==> src/rtl/alu_exec_stage_if.sv <==
// alu_exec_stage_if: operand/op bundle from decode and write-port bundle to the register bank
interface alu_exec_stage_if;
  logic       i_Valid;
  logic [3:0] i_Op;
  logic [7:0] i_Data1;
  logic [7:0] i_Data2;
  logic [2:0] i_AddrRegDest;
  logic       i_WriteEn;
  logic       o_Stall;
  logic       o_WriteBack;
  logic [2:0] o_AddrRegDest;
  logic [7:0] o_WriteData;
  logic       o_Zero;
  logic       o_Carry;
  logic       o_Neg;
  modport master (
    output i_Valid, i_Op, i_Data1, i_Data2, i_AddrRegDest, i_WriteEn,
    input  o_Stall, o_WriteBack, o_AddrRegDest, o_WriteData, o_Zero, o_Carry, o_Neg
  );
  modport slave (
    input  i_Valid, i_Op, i_Data1, i_Data2, i_AddrRegDest, i_WriteEn,
    output o_Stall, o_WriteBack, o_AddrRegDest, o_WriteData, o_Zero, o_Carry, o_Neg
  );
endinterface

==> src/rtl/alu_exec_stage.sv <==
// alu_exec_stage: pipelined 8-bit ALU with iterative shift-add MUL driving a delayed-data bank write port
module alu_exec_stage #(
  parameter int DATA_W = 8,
  parameter bit MUL_EN = 1'b1
) (
  input logic i_CLK,
  input logic i_RST,
  alu_exec_stage_if.slave bus
);
  localparam int CW = $clog2(DATA_W);
  typedef enum logic {IDLE, MUL_RUN} state_t;
  state_t state_q, state_d;
  logic [2*DATA_W-1:0] acc_q, acc_d, mcand_q, mcand_d, acc_nx;
  logic [DATA_W-1:0] mplier_q, mplier_d, wdata_q, wdata_d, pdata_q, pdata_d, res;
  logic [DATA_W:0] sum, dif;
  logic [CW-1:0] cnt_q, cnt_d;
  logic [2:0] dest_q, dest_d, addr_q, addr_d;
  logic we_q, we_d, wb_q, wb_d, pend_q, pend_d;
  logic z_q, z_d, c_q, c_d, n_q, n_d;
  logic cy, accept, is_mul, done;
  always_comb begin
    sum = {1'b0, bus.i_Data1} + {1'b0, bus.i_Data2};
    dif = {1'b0, bus.i_Data1} - {1'b0, bus.i_Data2};
    res = bus.i_Data1;
    cy  = 1'b0;
    case (bus.i_Op)
      4'd1:       {cy, res} = sum;
      4'd2, 4'd9: {cy, res} = dif;
      4'd3:       res = bus.i_Data1 & bus.i_Data2;
      4'd4:       res = bus.i_Data1 | bus.i_Data2;
      4'd5:       res = bus.i_Data1 ^ bus.i_Data2;
      4'd6:       res = ~bus.i_Data1;
      4'd7:       {cy, res} = {bus.i_Data1, 1'b0};
      4'd8:       {res, cy} = {1'b0, bus.i_Data1};
      default:    ;
    endcase
  end
  // MUL_RUN takes priority: i_Valid during a stall is dropped, not queued
  always_comb begin
    accept   = bus.i_Valid && state_q == IDLE;
    is_mul   = MUL_EN && bus.i_Op == 4'd10;
    done     = state_q == MUL_RUN && cnt_q == CW'(DATA_W - 1);
    acc_nx   = acc_q + (mplier_q[0] ? mcand_q : '0);
    state_d  = state_q;
    acc_d    = acc_q;
    mcand_d  = mcand_q;
    mplier_d = mplier_q;
    cnt_d    = cnt_q;
    dest_d   = dest_q;
    we_d     = we_q;
    addr_d   = addr_q;
    z_d      = z_q;
    c_d      = c_q;
    n_d      = n_q;
    wb_d     = 1'b0;
    pend_d   = 1'b0;
    pdata_d  = pdata_q;
    wdata_d  = pend_q ? pdata_q : wdata_q;
    if (state_q == MUL_RUN) begin
      acc_d    = acc_nx;
      mcand_d  = mcand_q << 1;
      mplier_d = mplier_q >> 1;
      cnt_d    = cnt_q + 1'b1;
      if (done) begin
        state_d = IDLE;
        wb_d    = we_q;
        pend_d  = we_q;
        pdata_d = acc_nx[DATA_W-1:0];
        addr_d  = dest_q;
        z_d     = acc_nx[DATA_W-1:0] == '0;
        c_d     = |acc_nx[2*DATA_W-1:DATA_W];
        n_d     = acc_nx[DATA_W-1];
      end
    end else if (accept && is_mul) begin
      state_d  = MUL_RUN;
      acc_d    = '0;
      mcand_d  = {{DATA_W{1'b0}}, bus.i_Data1};
      mplier_d = bus.i_Data2;
      cnt_d    = '0;
      dest_d   = bus.i_AddrRegDest;
      we_d     = bus.i_WriteEn;
    end else if (accept && bus.i_Op <= 4'd9) begin
      wb_d    = bus.i_WriteEn && bus.i_Op != 4'd9;
      pend_d  = wb_d;
      pdata_d = res;
      addr_d  = bus.i_AddrRegDest;
      z_d     = res == '0;
      c_d     = cy;
      n_d     = res[DATA_W-1];
    end
  end
  always_ff @(posedge i_CLK) begin
    if (i_RST) begin
      state_q  <= IDLE;
      acc_q    <= '0;
      mcand_q  <= '0;
      mplier_q <= '0;
      cnt_q    <= '0;
      dest_q   <= '0;
      we_q     <= 1'b0;
      addr_q   <= '0;
      z_q      <= 1'b0;
      c_q      <= 1'b0;
      n_q      <= 1'b0;
      wb_q     <= 1'b0;
      pend_q   <= 1'b0;
      pdata_q  <= '0;
      wdata_q  <= '0;
    end else begin
      state_q  <= state_d;
      acc_q    <= acc_d;
      mcand_q  <= mcand_d;
      mplier_q <= mplier_d;
      cnt_q    <= cnt_d;
      dest_q   <= dest_d;
      we_q     <= we_d;
      addr_q   <= addr_d;
      z_q      <= z_d;
      c_q      <= c_d;
      n_q      <= n_d;
      wb_q     <= wb_d;
      pend_q   <= pend_d;
      pdata_q  <= pdata_d;
      wdata_q  <= wdata_d;
    end
  end
  assign bus.o_Stall       = state_q == MUL_RUN;
  assign bus.o_WriteBack   = wb_q;
  assign bus.o_AddrRegDest = addr_q;
  assign bus.o_WriteData   = wdata_q;
  assign bus.o_Zero        = z_q;
  assign bus.o_Carry       = c_q;
  assign bus.o_Neg         = n_q;
endmodule

==> src/flat_wrapper.sv <==
// flat-port wrapper written by rule: the top's interface ports become plain ports
module alu_exec_stage_flat 
#(
  parameter int DATA_W = 8,
  parameter bit MUL_EN = 1'b1
)
  (i_CLK, i_RST, bus_i_Valid, bus_i_Op, bus_i_Data1, bus_i_Data2, bus_i_AddrRegDest, bus_i_WriteEn, bus_o_Stall, bus_o_WriteBack, bus_o_AddrRegDest, bus_o_WriteData, bus_o_Zero, bus_o_Carry, bus_o_Neg);
  alu_exec_stage_if bus_i ();
  input logic i_CLK;
  input logic i_RST;
  input wire logic [$bits(bus_i.i_Valid)-1:0] bus_i_Valid;
  input wire logic [$bits(bus_i.i_Op)-1:0] bus_i_Op;
  input wire logic [$bits(bus_i.i_Data1)-1:0] bus_i_Data1;
  input wire logic [$bits(bus_i.i_Data2)-1:0] bus_i_Data2;
  input wire logic [$bits(bus_i.i_AddrRegDest)-1:0] bus_i_AddrRegDest;
  input wire logic [$bits(bus_i.i_WriteEn)-1:0] bus_i_WriteEn;
  output wire logic [$bits(bus_i.o_Stall)-1:0] bus_o_Stall;
  output wire logic [$bits(bus_i.o_WriteBack)-1:0] bus_o_WriteBack;
  output wire logic [$bits(bus_i.o_AddrRegDest)-1:0] bus_o_AddrRegDest;
  output wire logic [$bits(bus_i.o_WriteData)-1:0] bus_o_WriteData;
  output wire logic [$bits(bus_i.o_Zero)-1:0] bus_o_Zero;
  output wire logic [$bits(bus_i.o_Carry)-1:0] bus_o_Carry;
  output wire logic [$bits(bus_i.o_Neg)-1:0] bus_o_Neg;
  assign bus_i.i_Valid = bus_i_Valid;
  assign bus_i.i_Op = bus_i_Op;
  assign bus_i.i_Data1 = bus_i_Data1;
  assign bus_i.i_Data2 = bus_i_Data2;
  assign bus_i.i_AddrRegDest = bus_i_AddrRegDest;
  assign bus_i.i_WriteEn = bus_i_WriteEn;
  assign bus_o_Stall = bus_i.o_Stall;
  assign bus_o_WriteBack = bus_i.o_WriteBack;
  assign bus_o_AddrRegDest = bus_i.o_AddrRegDest;
  assign bus_o_WriteData = bus_i.o_WriteData;
  assign bus_o_Zero = bus_i.o_Zero;
  assign bus_o_Carry = bus_i.o_Carry;
  assign bus_o_Neg = bus_i.o_Neg;
  alu_exec_stage #(.DATA_W(DATA_W), .MUL_EN(MUL_EN)) u_core (.i_CLK(i_CLK), .i_RST(i_RST), .bus(bus_i));
endmodule
==> config.mk <==
export PLATFORM = ihp-sg13g2
export DESIGN_NAME = alu_exec_stage_flat
export DESIGN_NICKNAME = d
export VERILOG_FILES = /design/src/rtl/alu_exec_stage_if.sv /design/src/rtl/alu_exec_stage.sv /design/src/flat_wrapper.sv
export SDC_FILE = /design/constraint.sdc
export NUM_CORES = 1
export LEC_CHECK = 0
export BUFFER_PORTS_ARGS = -buffer_cell sg13g2_buf_4
export CAP_MARGIN = 20
export CORE_ASPECT_RATIO = 0.5
export CORE_MARGIN = 20
export CORE_UTILIZATION = 60
export CTS_CLUSTER_DIAMETER = 40
export DETAILED_ROUTE_END_ITERATION = 10
export GPL_TIMING_DRIVEN = 0
export PLACE_DENSITY = 0.8
export SLEW_MARGIN = 15
export SYNTH_ARGS = -nofsm -noshare
export SYNTH_HDL_FRONTEND = slang
export SYNTH_SLANG_ARGS = --single-unit
export TNS_END_PERCENT = 30
==> constraint.sdc <==
create_clock -name i_CLK -period 2.7 [get_ports i_CLK]
set_input_delay 0.405 -clock i_CLK [delete_from_list [all_inputs] [get_ports i_CLK]]
set_output_delay 0.405 -clock i_CLK [all_outputs]
set_load 0.02 [all_outputs]
Word-level counts from Yosys, hierarchy flattened
Index checks and enable logic that the tools add are counted.
{"block": "classes", "n_addsub": 4, "n_mul": 0, "div_mod_pow": 0, "order_cmp": 1, "eq_ne": 14, "shift": 0, "n_mux": 38, "n_bitwise": 5, "n_reduce_logical": 14}
{"operator": "16-bit two-way mux", "n": 5}
{"operator": "8-bit one-hot mux with 8 select lines", "n": 1}
{"operator": "8-bit two-way mux", "n": 4}
{"operator": "1-bit two-way mux", "n": 19}
{"operator": "3-bit two-way mux", "n": 6}
{"operator": "16-bit adder", "n": 1}
{"operator": "4-bit by 3-bit equality test with 1-bit output, second input constant", "n": 4}
{"operator": "8-bit logical NOT", "n": 2}
{"operator": "7-bit two-way mux", "n": 2}
{"operator": "4-bit equality test, second input constant", "n": 3}
{"operator": "8-bit by 8-bit adder with 9-bit output", "n": 1}
{"operator": "8-bit by 8-bit subtractor with 9-bit output", "n": 1}
{"operator": "8-bit AND", "n": 1}
{"operator": "4-bit by 2-bit equality test with 1-bit output, second input constant", "n": 2}
{"operator": "8-bit NOT", "n": 1}
{"operator": "8-bit bitwise OR", "n": 1}
{"operator": "8-bit OR reduction", "n": 1}
{"operator": "8-bit XOR", "n": 1}
{"operator": "1-bit logical AND", "n": 5}
{"operator": "4-bit by 1-bit equality test with 1-bit output, second input constant", "n": 1}
{"operator": "4-bit <= comparator, second input constant", "n": 1}
{"operator": "4-bit inequality test, second input constant", "n": 1}
{"operator": "1-bit one-hot mux with 4 select lines", "n": 1}
{"operator": "2-bit nonzero test", "n": 2}
{"operator": "other kinds (8)", "n": 9}
{"block": "totals", "reg_bits": 71, "latchBits": 0, "mem_bits_rw": 0, "mem_bits_ro": 0, "input_bits": 27, "output_inout_bits": 16, "elab_cells": 92, "memories": 0}

Depth between registers and ports, before layout
{"block": "depth", "word_depth": 7, "mapped_depth": 12}

Worst setup path after synthesis
No wires, ideal clock.
{"block": "synth_path", "kind": "reg2reg", "from": "register u_core.mcand_q[0]", "to": "register u_core.c_q, in the netlist u_core.bus.o_Carry", "arrival_time_ns": 1.760, "slack_ns": 0.818, "path_stages_with_launch": 13, "n_path_buf": 2, "synth_period_minus_slack_ns": 1.882, "cell_sequence": "dfrbpq_1 -> buf_8 -> a22oi_1 -> o21ai_1 -> buf_4 -> a221oi_1 -> or3_1 -> nand4_1 -> a221oi_1 -> a21oi_2 -> or4_1 -> a221oi_1 -> o21ai_1"}
{"block": "synth_between", "elab_chain_len": 5}
{"element": "start: declaration", "line_no": "alu_exec_stage.sv:13", "source": "logic [2*DATA_W-1:0] acc_q, acc_d, mcand_q, mcand_d, acc_nx;"}
{"element": "start signal: assignment", "line_no": "alu_exec_stage.sv:112", "source": "mcand_q <= mcand_d;"}
{"element": "16-bit two-way mux", "line_no": "alu_exec_stage.sv:43", "source": "acc_nx = acc_q + (mplier_q[0] ? mcand_q : '0);"}
{"element": "16-bit adder", "line_no": "alu_exec_stage.sv:43"}
{"element": "8-bit OR reduction", "line_no": "alu_exec_stage.sv:71", "source": "c_d = |acc_nx[2*DATA_W-1:DATA_W];"}
{"element": "1-bit two-way mux", "line_no": "alu_exec_stage.sv:64", "source": "if (done) begin"}
{"element": "1-bit two-way mux", "line_no": "alu_exec_stage.sv:59", "source": "if (state_q == MUL_RUN) begin"}
{"element": "end signal: assignment", "line_no": "alu_exec_stage.sv:103", "source": "c_q <= 1'b0;"}
{"element": "end signal: assignment", "line_no": "alu_exec_stage.sv:119", "source": "c_q <= c_d;"}
{"element": "end: declaration", "line_no": "alu_exec_stage.sv:19", "source": "logic z_q, z_d, c_q, c_d, n_q, n_d;"}
No other way between the ends. The select of a mux whose other input is x is not followed.
A chain may end at the register's enable or synchronous reset.

Worst setup path after layout
{"block": "layout_path", "from": "input bus_i_Data2[1]", "to": "register u_core.z_q, in the netlist u_core.bus.o_Zero"}
{"block": "layout_between", "elab_chain_len": 6, "elab_cells_between_ends": 10, "classes_between": "add/sub: 2; mux: 4; bitwise: 3; reduce/logical: 1"}
{"element": "start: declaration", "line_no": "flat_wrapper.sv:14", "source": "input wire logic [$bits(bus_i.i_Data2)-1:0] bus_i_Data2;"}
{"element": "8-bit by 8-bit subtractor with 9-bit output (tied with other cells)", "line_no": "alu_exec_stage.sv:23", "source": "dif = {1'b0, bus.i_Data1} - {1'b0, bus.i_Data2};"}
{"element": "8-bit one-hot mux with 8 select lines *", "line_no": "alu_exec_stage.sv:26", "source": "case (bus.i_Op)"}
{"element": "8-bit logical NOT *", "line_no": "alu_exec_stage.sv:87", "source": "z_d = res == '0;"}
{"element": "1-bit two-way mux *", "line_no": "alu_exec_stage.sv:82", "source": "end else if (accept && bus.i_Op <= 4'd9) begin"}
{"element": "1-bit two-way mux *", "line_no": "alu_exec_stage.sv:74", "source": "end else if (accept && is_mul) begin"}
{"element": "1-bit two-way mux *", "line_no": "alu_exec_stage.sv:59"}
{"element": "end signal: assignment", "line_no": "alu_exec_stage.sv:118", "source": "z_q <= z_d;"}
{"element": "end: declaration", "line_no": "alu_exec_stage.sv:19"}
Every way passes the cells marked *; elsewhere a longest branch is shown, timed or not. The select of a mux whose other input is x is not followed.

==> results.txt <==
layout cell share with drive strength beyond 1 -> 6.63%
largest net degree at the start of global routing -> 17
max_slew headroom -> 77.0%
Yosys Warn Count -> 1
number of max-cap violations -> 0
Ports -> 43
PostCTS Resize Cnt -> 0
vias in the first global route -> 6510
setup_tns -> 0 ns
hold crit path type -> primary input to flip-flop
fmax -> 431 MHz
peak supply drop -> 2.41 mV
RSZ-0062 raised after global routing -> no
Critical Path RT -> 2.87 ns
fill count -> 820
Post-Syn Area -> 10700 µm²
number of remaining DRC errors -> 0
violated checks -> fanout limit
Clk Latency, worst-skew pair -> 0.29 ns
Final #Nets -> 1060
Diodes inserted -> 0
Vias -> 6832
Clock transition at path regs -> 0.03 ns
row count -> 24
Max Slew Vio Count -> 0
Clock Skew -> 0.00398 ns
CP bufs+invs -> 2
post-cts hold buffer count -> 0
status -> complete, but fails checks
CTS Buffer Depth -> 2
Worst-Margin Slew -> 0.577 ns
Post-DRT Antenna Nets -> 0
Die W -> 229 µm
sequential share of power -> 47.5%
Inserted Clock Buffers -> 17
Hold Vio Cnt, Final -> 0
critical path launch point type -> primary input
DR iter-0 viols -> 577
Worst EP arrival -> 2.49 ns
Seq/Total Area, Yosys -> 32.0%
Leakage -> 332 nW
max-fanout violation count -> 1
syn_area_per_cell -> 12.6 µm²
Die H -> 134 µm
worst-path maximum fanout -> 8
Tmin final -> 2.32 ns
wl on Metal2 -> 13100 µm
tap cells -> 0
Cells after DPL -> 1014
vias per std cell -> 6.56
synthesized instance count -> 849
CP top delay family -> simple AND/OR/NAND/NOR gates
ys flop type -> dfrbpq_1
Crit path largest cell delay -> 0.32 ns
Metal3 wire len -> 12100 µm
Crit Path Class -> primary input to flip-flop
initial antenna violation count -> 0
PwrDens -> 234 nW/µm²
CTS tree -> built
Place WS -> 0.125 ns
final std cells w/o fill -> 1041
WL final -> 27500 µm
slowest CP cell -> a221oi_1
Global Route Usage Sum -> 12.1%
Clock Tree Root -> buf_8
count of state elements after synthesis -> 70
crit-path cells -> buf_1 > buf_1 > nand2b_1 > a21oi_1 > nor3_1 > nor4_1 > nor3_1 > xnor2_1 > a221oi_1 > and4_1 > a221oi_1 > nor2_1
CTS sink count -> 70
Detailed Routing Iterations Pass 1 -> 4
WL per Instance -> 26.4 µm
Pint -> 2.43 mW
first-pass GRT wire length -> 43100 µm
fin crit share -> 86.0%
grt ovf -> 0
Initial Utilization -> 62.6%
Area growth syn-to-layout -> 20.7%
setup bufs post-CTS -> 0
CTS HTree Levels -> 4
die area -> 30800 µm²
I/O Buffers -> 30
Metal4 Wirelength -> 2070 µm
post-DP HPWL -> 21500 µm
Clock Power Share -> 42.5%
GPL Wtd Cong -> 0.489
setup ws final -> 0.377 ns
synth unique cells -> 34
Sw Share -> 19.4%
NetSw -> 586 µW
Critical Path End Type -> flip-flop
Util after Layout -> 75.5%
CORE AREA -> 17100 µm²
Gate power share -> 10.0%
total power -> 3.02 mW
Final setup viols -> 0
registers in the layout, summed over array words and instances (netlist names), 3 cells and up:
register / count
u_core.acc_q: 16
u_core.bus.o_AddrRegDest: 3
u_core.bus.o_WriteData: 8
u_core.cnt_q: 3
u_core.dest_q: 3
u_core.mcand_q: 16
u_core.mplier_q: 8
u_core.pdata_q: 7
metal layers:
layer	vias up	GRT usage (%)	share of wire [%]
Metal1	3304	-	-
Metal2	3113	30.0	48
Metal3	403	19.0	44
Metal4	12	0.543	7.5
Metal5	-	0.250	0.73
area by class of cell:
| class | instances | area (µm²) | area share, % |
|---|---|---|---|
| Clock inverter | 10 | 54.4 | 0.421 |
| Buffer | 86 | 717 | 5.54 |
| Clock buffer | 17 | 749 | 5.80 |
| Inverter | 29 | 161 | 1.25 |
| Multi-Input combinational cell | 663 | 6390 | 49.5 |
| Timing Repair Buffer | 96 | 914 | 7.07 |
| Sequential cell | 70 | 3430 | 26.5 |
| Tie cell | 70 | 508 | 3.93 |
path summary, 6_finish.rpt:
kind	slack, ns	from	depth (start not counted)	to
max	0.38	bus_i_Data2[1]	12	u_core.bus.o_Zero$_SDFFE_PP0P_
min	0.29	bus_i_AddrRegDest[2]	3	u_core.dest_q[2]$_SDFFE_PP0P_
max reg2reg	0.44	u_core.mcand_q[0]$_SDFFE_PP0P_	12	u_core.bus.o_Carry$_SDFFE_PP0P_
min reg2reg	0.30	u_core.pdata_q[5]$_SDFFE_PP0P_	2	u_core.pdata_q[5]$_SDFFE_PP0P_
per-stage QoR:
stage / area, µm² / hold WS, ns
after floorplan: 11200 / 0.273
after global placement: 11600 / 0.285
after detailed placement: 12100 / 0.288
after CTS: 12900 / 0.278
after global routing: 12900 / 0.286
final: 12900 / 0.291
power groups by stage:
stage | logic [mW] | registers (mW) | clock network, mW
6_report | 0.302 | 1.43 | 1.28
5_1_grt | 0.330 | 1.43 | 1.33
4_1_cts | 0.294 | 1.43 | 1.29
3_5_place_dp | 0.292 | 1.45 | 0
3_3_place_gp | 0.270 | 1.45 | 0
2_1_floorplan | 0.188 | 1.45 | 0
cells in the mapped netlist, types with 8 or more instances:
master	instances	area, µm²
nand2_1	100	726
a21oi_1	99	898
nor2_1	89	646
buf_1	70	508
dfrbpq_1	70	3430
o21ai_1	70	635
a22oi_1	38	412
nand3_1	33	299
xnor2_1	31	450
inv_1	27	147
nor2b_1	26	236
a221oi_1	25	363
nand2b_1	22	200
nor3_1	20	181
and2_1	18	163
a21o_1	16	203
xor2_1	13	189
or2_1	10	90.7
and3_1	9	114
buf_4	9	131
nand4_1	9	98.0
nand3b_1	8	102
tightest hold or removal path: cells and delay by family:
kind / cells / cell delay (ns)
and+or+nand+nor: 1 / 0.03
AOI/OAI and AO/OA: 1 / 0.05
buffers and inverters: 1 / 0.06
cell usage in the layout, fill, tap and decap left out:
master    instances
and3_1            9
mux2_1            7
nor2b_1          26
nand3_1          33
nor3_1           20
a221oi_1         25
or4_1             4
nand2_1         100
nand3b_1          8
buf_1           136
buf_8             2
a21o_1           16
or2_2             2
or2_1            10
o21ai_1          70
xnor2_1          31
xor2_1           13
buf_16           16
a21oi_2           1
buf_2             6
and4_1            3
nor3_2            1
nand4_1           9
nor2_1           89
a21oi_1          99
buf_4            39
inv_1            37
inv_2             2
nor4_1            6
nand2b_1         22
or3_1             3
dfrbpq_1         70
tiehi            70
a22oi_1          38
and2_1           18
cells by family (layout without fill, tap and decap cells):
family | after synthesis | in the layout | share of synthesized area, %
AOI/OAI and AO/OA | 249 | 249 | 23.6
xor gates and xnor gates | 44 | 44 | 5.97
buffers and inverters | 115 | 238 | 8.20
DFF | 70 | 70 | 32.0
muxes | 7 | 7 | 1.19
other | 1 | 70 | 0.0678
and+or+nand+nor | 363 | 363 | 28.9
(Power assumes the default switching activity.)
